`src/rtl/duptxdbuf.vh`:
```
// TXDBUF register bit positions and FIFO entry field offsets shared by the
// transmit FIFO control logic and its package.
`ifndef DUPTXDBUF_VH
`define DUPTXDBUF_VH
`define TXDBUF_TXDAT_LSB 0
`define TXDBUF_TXSOM     8
`define TXDBUF_TXEOM     9
`define TXDBUF_TXABRT    10
`define TXDBUF_MNTT      11
`define TXDBUF_TXCRC     12
`define TXDBUF_RXCRC     14
`define TXDBUF_CLR       15
// entry layout {EOM,SOM,DATA}; offsets are added to DWIDTH
`define ENT_SOM_OFS      0
`define ENT_EOM_OFS      1
`endif

```
`src/rtl/dup_tx_fifo_pkg.sv`:
```
// Shared types and TXDBUF readback packing for the DUP transmit FIFO.
package dup_tx_fifo_pkg;
`include "duptxdbuf.vh"

  typedef struct packed {
    logic       abrt;
    logic       eom;
    logic       som;
    logic [7:0] data;
  } hold_t;

  function automatic logic [15:0] txdbuf_rd(hold_t h, logic rxcrc, logic txcrc, logic mntt);
    logic [15:0] r;
    r = '0;
    r[`TXDBUF_TXDAT_LSB +: 8] = h.data;
    r[`TXDBUF_TXSOM]  = h.som;
    r[`TXDBUF_TXEOM]  = h.eom;
    r[`TXDBUF_TXABRT] = h.abrt;
    r[`TXDBUF_MNTT]   = mntt;
    r[`TXDBUF_TXCRC]  = txcrc;
    r[`TXDBUF_RXCRC]  = rxcrc;
    return r;
  endfunction
endpackage

```
`src/rtl/dup_tx_fifo_if.sv`:
```
// Transmit-side handshake between the FIFO (master) and the serializer (slave).
interface dup_tx_fifo_if #(parameter int DWIDTH = 8);
  logic              txVALID;
  logic              txREADY;
  logic [DWIDTH-1:0] txDATA;
  logic              txSOM;
  logic              txEOM;
  logic              txACTIVE;
  logic              txABORT;

  modport master (output txVALID, txDATA, txSOM, txEOM, txABORT, input txREADY, txACTIVE);
  modport slave  (input txVALID, txDATA, txSOM, txEOM, txABORT, output txREADY, txACTIVE);
endinterface

```
`src/rtl/dup_tx_ram.sv`:
```
// FIFO storage: synchronous write, asynchronous read, no reset.
module dup_tx_ram #(
  parameter int DEPTH = 4,
  parameter int W     = 10
) (
  input  logic                     clk,
  input  logic                     we,
  input  logic [$clog2(DEPTH)-1:0] waddr,
  input  logic [W-1:0]             wdata,
  input  logic [$clog2(DEPTH)-1:0] raddr,
  output logic [W-1:0]             rdata
);
  logic [W-1:0] mem [DEPTH];

  always_ff @(posedge clk)
    if (we) mem[waddr] <= wdata;

  assign rdata = mem[raddr];
endmodule

```
`src/rtl/dup_tx_fifo.sv`:
```
// DUP transmit character FIFO with TXDBUF holding register and abort/flush.
// Optional underrun detection is compiled in with DUP_TX_UNDERRUN_EN.
`include "duptxdbuf.vh"
module dup_tx_fifo
  import dup_tx_fifo_pkg::*;
#(
  parameter int DEPTH  = 4,
  parameter int DWIDTH = 8
) (
  input  logic                   clk,
  input  logic                   rst,
  input  logic                   dupINIT,
  input  logic                   txdbufWRITE,
  input  logic                   devLOBYTE,
  input  logic                   devHIBYTE,
  input  logic [35:0]            dupDATAI,
  input  logic                   dupRXCRC,
  input  logic                   dupTXCRC,
  input  logic                   dupMNTT,
  dup_tx_fifo_if.master          tx,
  output logic                   dupTXDONE,
  output logic                   dupTXOVF,
  output logic                   dupTXUNDR,
  output logic [$clog2(DEPTH):0] txCOUNT,
  output logic [15:0]            regTXDBUF
);
  localparam int AW = $clog2(DEPTH);
  localparam int EW = DWIDTH + 2;

  logic [AW-1:0] wptr, rptr;
  logic [AW:0]   count;
  logic [EW-1:0] wdata, rdata;
  hold_t         hold;
  logic          abort_q;

  logic clr_init, wr_lo, wr_hi, abort, clr, full, empty, push, pop;
  assign clr_init = rst | dupINIT;
  assign wr_lo    = txdbufWRITE & devLOBYTE;
  assign wr_hi    = txdbufWRITE & devHIBYTE;
  assign abort    = wr_hi & dupDATAI[`TXDBUF_TXABRT];
  assign clr      = wr_hi & dupDATAI[`TXDBUF_CLR];
  assign full     = count == (AW+1)'(DEPTH);
  assign empty    = count == '0;
  // a full FIFO drops the write even if the head leaves this cycle
  assign push     = wr_lo & ~full & ~abort;
  assign pop      = ~empty & tx.txREADY & ~abort;

  assign wdata[DWIDTH-1:0]              = dupDATAI[DWIDTH-1:0];
  assign wdata[DWIDTH + `ENT_SOM_OFS]   = wr_hi & dupDATAI[`TXDBUF_TXSOM];
  assign wdata[DWIDTH + `ENT_EOM_OFS]   = wr_hi & dupDATAI[`TXDBUF_TXEOM];

  dup_tx_ram #(.DEPTH(DEPTH), .W(EW)) u_ram (
    .clk   (clk),
    .we    (push),
    .waddr (wptr),
    .wdata (wdata),
    .raddr (rptr),
    .rdata (rdata)
  );

  always_ff @(posedge clk) begin
    if (clr_init) begin
      wptr     <= '0;
      rptr     <= '0;
      count    <= '0;
      hold     <= '0;
      dupTXOVF <= 1'b0;
      abort_q  <= 1'b0;
    end else begin
      abort_q <= abort;
      if (abort) begin
        wptr  <= '0;
        rptr  <= '0;
        count <= '0;
      end else begin
        if (push) wptr <= wptr + 1'b1;
        if (pop)  rptr <= rptr + 1'b1;
        count <= count + (AW+1)'(push) - (AW+1)'(pop);
      end
      if (wr_lo) hold.data <= 8'(dupDATAI[DWIDTH-1:0]);
      if (wr_hi) begin
        hold.som  <= dupDATAI[`TXDBUF_TXSOM];
        hold.eom  <= dupDATAI[`TXDBUF_TXEOM];
        hold.abrt <= dupDATAI[`TXDBUF_TXABRT];
      end
      if (clr) dupTXOVF <= 1'b0;
      if (wr_lo & full & ~abort) dupTXOVF <= 1'b1;
    end
  end

`ifdef DUP_TX_UNDERRUN_EN
  // last_eom starts at 1 so an idle serializer before any pop is not an underrun
  logic last_eom;
  always_ff @(posedge clk) begin
    if (clr_init) begin
      dupTXUNDR <= 1'b0;
      last_eom  <= 1'b1;
    end else begin
      if (pop) last_eom <= rdata[DWIDTH + `ENT_EOM_OFS];
      if (clr) dupTXUNDR <= 1'b0;
      if (tx.txACTIVE & tx.txREADY & empty & ~last_eom) dupTXUNDR <= 1'b1;
    end
  end
`else
  logic unused_active;
  assign unused_active = tx.txACTIVE;
  assign dupTXUNDR     = 1'b0;
`endif

  logic unused_bus;
  assign unused_bus = ^dupDATAI;

  assign tx.txVALID = ~empty;
  assign tx.txDATA  = empty ? '0   : rdata[DWIDTH-1:0];
  assign tx.txSOM   = empty ? 1'b0 : rdata[DWIDTH + `ENT_SOM_OFS];
  assign tx.txEOM   = empty ? 1'b0 : rdata[DWIDTH + `ENT_EOM_OFS];
  assign tx.txABORT = abort_q;
  assign dupTXDONE  = ~full;
  assign txCOUNT    = count;
  assign regTXDBUF  = txdbuf_rd(hold, dupRXCRC, dupTXCRC, dupMNTT);
endmodule

```
`src/flat_wrapper.sv`:
```
// flat-port wrapper written by rule: the top's interface ports become plain ports
module dup_tx_fifo_flat import dup_tx_fifo_pkg::*;
#(
  parameter int DEPTH  = 4,
  parameter int DWIDTH = 8
)
  (clk, rst, dupINIT, txdbufWRITE, devLOBYTE, devHIBYTE, dupDATAI, dupRXCRC, dupTXCRC, dupMNTT, dupTXDONE, dupTXOVF, dupTXUNDR, txCOUNT, regTXDBUF, tx_txVALID, tx_txDATA, tx_txSOM, tx_txEOM, tx_txABORT, tx_txREADY, tx_txACTIVE);
  dup_tx_fifo_if #(.DWIDTH(DWIDTH)) tx_i ();
  input  logic clk;
  input  logic rst;
  input  logic dupINIT;
  input  logic txdbufWRITE;
  input  logic devLOBYTE;
  input  logic devHIBYTE;
  input  logic [35:0] dupDATAI;
  input  logic dupRXCRC;
  input  logic dupTXCRC;
  input  logic dupMNTT;
  output logic dupTXDONE;
  output logic dupTXOVF;
  output logic dupTXUNDR;
  output logic [$clog2(DEPTH):0] txCOUNT;
  output logic [15:0] regTXDBUF;
  output wire logic [$bits(tx_i.txVALID)-1:0] tx_txVALID;
  output wire logic [$bits(tx_i.txDATA)-1:0] tx_txDATA;
  output wire logic [$bits(tx_i.txSOM)-1:0] tx_txSOM;
  output wire logic [$bits(tx_i.txEOM)-1:0] tx_txEOM;
  output wire logic [$bits(tx_i.txABORT)-1:0] tx_txABORT;
  input wire logic [$bits(tx_i.txREADY)-1:0] tx_txREADY;
  input wire logic [$bits(tx_i.txACTIVE)-1:0] tx_txACTIVE;
  assign tx_txVALID = tx_i.txVALID;
  assign tx_txDATA = tx_i.txDATA;
  assign tx_txSOM = tx_i.txSOM;
  assign tx_txEOM = tx_i.txEOM;
  assign tx_txABORT = tx_i.txABORT;
  assign tx_i.txREADY = tx_txREADY;
  assign tx_i.txACTIVE = tx_txACTIVE;
  dup_tx_fifo #(.DEPTH(DEPTH), .DWIDTH(DWIDTH)) u_core (.clk(clk), .rst(rst), .dupINIT(dupINIT), .txdbufWRITE(txdbufWRITE), .devLOBYTE(devLOBYTE), .devHIBYTE(devHIBYTE), .dupDATAI(dupDATAI), .dupRXCRC(dupRXCRC), .dupTXCRC(dupTXCRC), .dupMNTT(dupMNTT), .tx(tx_i), .dupTXDONE(dupTXDONE), .dupTXOVF(dupTXOVF), .dupTXUNDR(dupTXUNDR), .txCOUNT(txCOUNT), .regTXDBUF(regTXDBUF));
endmodule
```
`config.mk`:
```
export PLATFORM = ihp-sg13g2
export DESIGN_NAME = dup_tx_fifo_flat
export DESIGN_NICKNAME = d
export VERILOG_FILES = /design/src/rtl/dup_tx_fifo_pkg.sv /design/src/rtl/dup_tx_fifo_if.sv /design/src/rtl/dup_tx_ram.sv /design/src/rtl/dup_tx_fifo.sv /design/src/flat_wrapper.sv
export VERILOG_INCLUDE_DIRS = /design/src /design/src/rtl
export SDC_FILE = /design/constraint.sdc
export NUM_CORES = 1
export LEC_CHECK = 0
export BUFFER_PORTS_ARGS = -buffer_cell sg13g2_buf_4
export CAP_MARGIN = 5
export CORE_MARGIN = 20
export CORE_UTILIZATION = 48
export CTS_CLUSTER_SIZE = 5
export DETAILED_ROUTE_END_ITERATION = 10
export PLACE_DENSITY = 0.78
export SLEW_MARGIN = 10
export SYNTH_ARGS = -nofsm -noshare
export SYNTH_HDL_FRONTEND = slang
export SYNTH_HIERARCHICAL = 1
export SYNTH_SLANG_ARGS = --single-unit
```
`constraint.sdc`:
```
create_clock -name clk -period 1.25 [get_ports clk]
set_clock_uncertainty 0.05 [all_clocks]
set_input_delay 0.0625 -clock clk [delete_from_list [all_inputs] [get_ports clk]]
set_output_delay 0.0625 -clock clk [all_outputs]
set_load 0.02 [all_outputs]
```
==> run summary <==
Outcome: finished with violations
Failing checks: fanout limit
Cells after Synth: 235
Crit path max fanout: 8
CTS Buf Count: 17
Crit share post-route: 0.964
Leakage: 246 nW
Cells on worst reg2reg path: 6
Min Clock Period, post-route: 1210 ps
Largest family of logic cells by synthesized area: multiplexers
Maxcap violations: 0
Final antenna-violating net count: 0
Multiplexer area fraction after synthesis: 0.218
Clk sinks: 60
Port bufs: 46
Drt wl/cell: 24.4 um
Post-DP Area: 6340 um2
Count of cell types in the netlist: 33
Max-fanout violation count: 1
DRC: 0
Maximum clock rate: 829 MHz
Clock Latency Late Sink: 330 ps
Synth area leader: dfrbpq_1
CP top delay family: simple AND/OR/NAND/NOR gates
PD cells: 646 nW/um2
R2R Path Start: u_core/txCOUNT[0]
WP data required: 1140 ps
Top Ports: 81
Crit path largest cell delay: 220 ps
Worst slew pin tran: 209 ps
Worst hold start: devHIBYTE
XOR/XNOR Fraction of Synth Area: 0.00830
Via count: 2075
Core footprint: 10200 um2
CP max stage cell: or3_2
Hold depth: 4
Simple-gate portion of the synthesized area: 0.123
Final Instance Area: 7210 um2
Mapped cell area: 5250 um2
Hold slack: 15.3 ps
Fraction of layout cells with a size suffix above 1: 0.230
GRT Resource Usage Total: 0.0647
Most common cell after layout, fill and taps aside: tiehi
Slew margin rel.: 0.917
Initial Util: 0.512
Post-Place Cells: 346
CP startpoint: u_core/txCOUNT[2]
Endpoint of the lowest-slack register-to-register path: u_core/u_ram/mem[0][7]
Synth Warn #: 5
R2R Setup Slk: 70 ps
Synth top area share: 0.560
CTS H-tree lvls: 4
Worst Hold End: u_core/tx.txABORT
Iteration-0 DRC Markers: 97
First-pass GRT wire length: 14900 um
Nets: 436
Buf/Inv on CP: 3
Commonest cells after routing, fill and taps aside: tiehi (60), dfrbpq_1 (56), buf_4 (50)
Number of global-route vias before repair: 2268
Clock root buffer: buf_4
Worst EP arrival: 1090 ps
CTS tree: done
Via density: 5.31
Placer Congestion: 0.493
Startpoint types: flip-flop
First-pass DRT Iterations: 4
Peak supply drop: 5190 uV
Compound-Gate Fraction of Synth Area: 0.0439
Synth top area cells: dfrbpq_1 (56%), mux2_1 (15%), mux4_1 (7.3%), nand2_1 (2.9%), a21oi_1 (2.8%)
Critical path class: reg2out
Hold crit path type: in2reg
Antenna Cells: 0
CP dominant cell by count: buf_8
Hold Violations, Final: 0
Die extent in x: 145 um
Fill count: 458
Drt total wl: 9530 um
Synth Register Bits: 60
Sequential fraction of the synthesis area: 0.560
Final Total Pwr: 0.00466 W
FP Rows: 26
Crit end category: primary output
Setup violators final: 0
Tapcells: 0
RSZ-0062 raised after global routing: true
Area Overhead vs Synth: 37.5%
Clock Path Buffers: 2
Antenna violations before repair: 0
Clk pin slew, worst setup/hold paths: 30 ps
Largest net degree at the start of global routing: 17
Die area: 20900 um2
Crit-path cells: buf_8 -> or3_2 -> buf_8 -> and2_1 -> buf_4
Final Non-Filler Cells: 391
Max-slew violation count: 0
Post-synthesis average cell area: 22.3 um2
Total gr overflow: 0
Final core occ: 0.704
HPWL after DPL: 7170 um
Chip height: 145 um
## area by class of cell
| type | count | area, um2 | area share |
|---|---|---|---|
| flip-flops and latches | 60 | 2950 | 0.409 |
| inverters | 5 | 30.8 | 0.00428 |
| tie cells | 63 | 457 | 0.0634 |
| repair buffers | 91 | 1300 | 0.180 |
| clock buffers | 17 | 392 | 0.0544 |
| multi-input cells | 151 | 2060 | 0.286 |
| clock inverters | 4 | 21.8 | 0.00302 |
## cell usage after synthesis, drive strengths merged
cell type  number
and3            2
nand2b          5
o21ai           1
or3             1
tielo           1
xnor2           1
a21oi          16
a22oi           2
mux2           42
tiehi           2
dfrbpq         60
buf            16
nor3            3
inv             5
nand2          22
nand3           7
or2             2
a21o            2
and2           15
nand3b          1
nor2           11
xor2            2
a221oi          2
and4            1
mux4           10
nor2b           3
## flip-flops by register name, summed over array words and instances, names as in the netlist
| register | count |
|---|---|
| u_core/txCOUNT | 3 |
| u_core/u_ram/mem | 40 |
| u_core/dupTXOVF | 1 |
| u_core/rptr | 2 |
| u_core/regTXDBUF | 11 |
| u_core/tx.txABORT | 1 |
| u_core/wptr | 2 |
## timing repair
action	in CTS	in global routing
hold buffers	19	0
setup endpoints to repair	21	36
pin swaps	1	5
endpoints found under the hold margin	47	0
gates cloned	0	0
gates resized for setup	9	13
setup buffers	2	3
## worst max path at each step
stage | slack (ps) | endpoint | depth (start not counted)
final | 40 | tx_txDATA[3] | 5
after global routing | -20 | u_core/u_ram/mem[0][1] | 6
after CTS | 20 | tx_txDATA[3] | 5
after detailed placement | -5 | u_core/u_ram/mem[1][2] | 6
after global placement | 40 | u_core/u_ram/mem[1][7] | 6
after floorplan | 7 | u_core/u_ram/mem[0][8] | 6
## where the power goes
group / switching, W / internal, W
sequential: 0.0000420 / 0.00276
clock: 0.000540 / 0.000971
combinational: 0.000135 / 0.000207
## per-layer routing
metal   GRT usage  wire length [um]  vias up
Metal1          -                 -     1119
Metal2      0.177              5460      918
Metal3     0.0917              3770       38
Metal4    0.00132               297        0
Metal5          0                 0        -
## through the flow
stage / setup slack (ps) / setup TNS [ps]
4_1_cts: 16.0 / 0
3_3_place_gp: 35.5 / 0
5_1_grt: -16.2 / -120
3_5_place_dp: -5.49 / -7.82
6_report: 44.4 / 0
2_1_floorplan: 7.23 / 0
## kinds of logic (layout without fill, tap and decap cells)
group | after synthesis | after routing
AO/OA/AOI/OAI | 23 | 23
XOR/XNOR | 3 | 3
buffers and inverters | 21 | 117
flip-flops | 60 | 60
multiplexers | 52 | 52
other | 3 | 63
AND/OR/NAND/NOR | 73 | 73
## worst reg2reg max path, delay by kind of cell (launching register included)
family,cells,stage delay (ps)
buf+inv,2,260
simple gates,2,160
flops,1,200
compound gates,1,200
mux,1,190
Note: power is estimated with default switching activity, not from simulation.
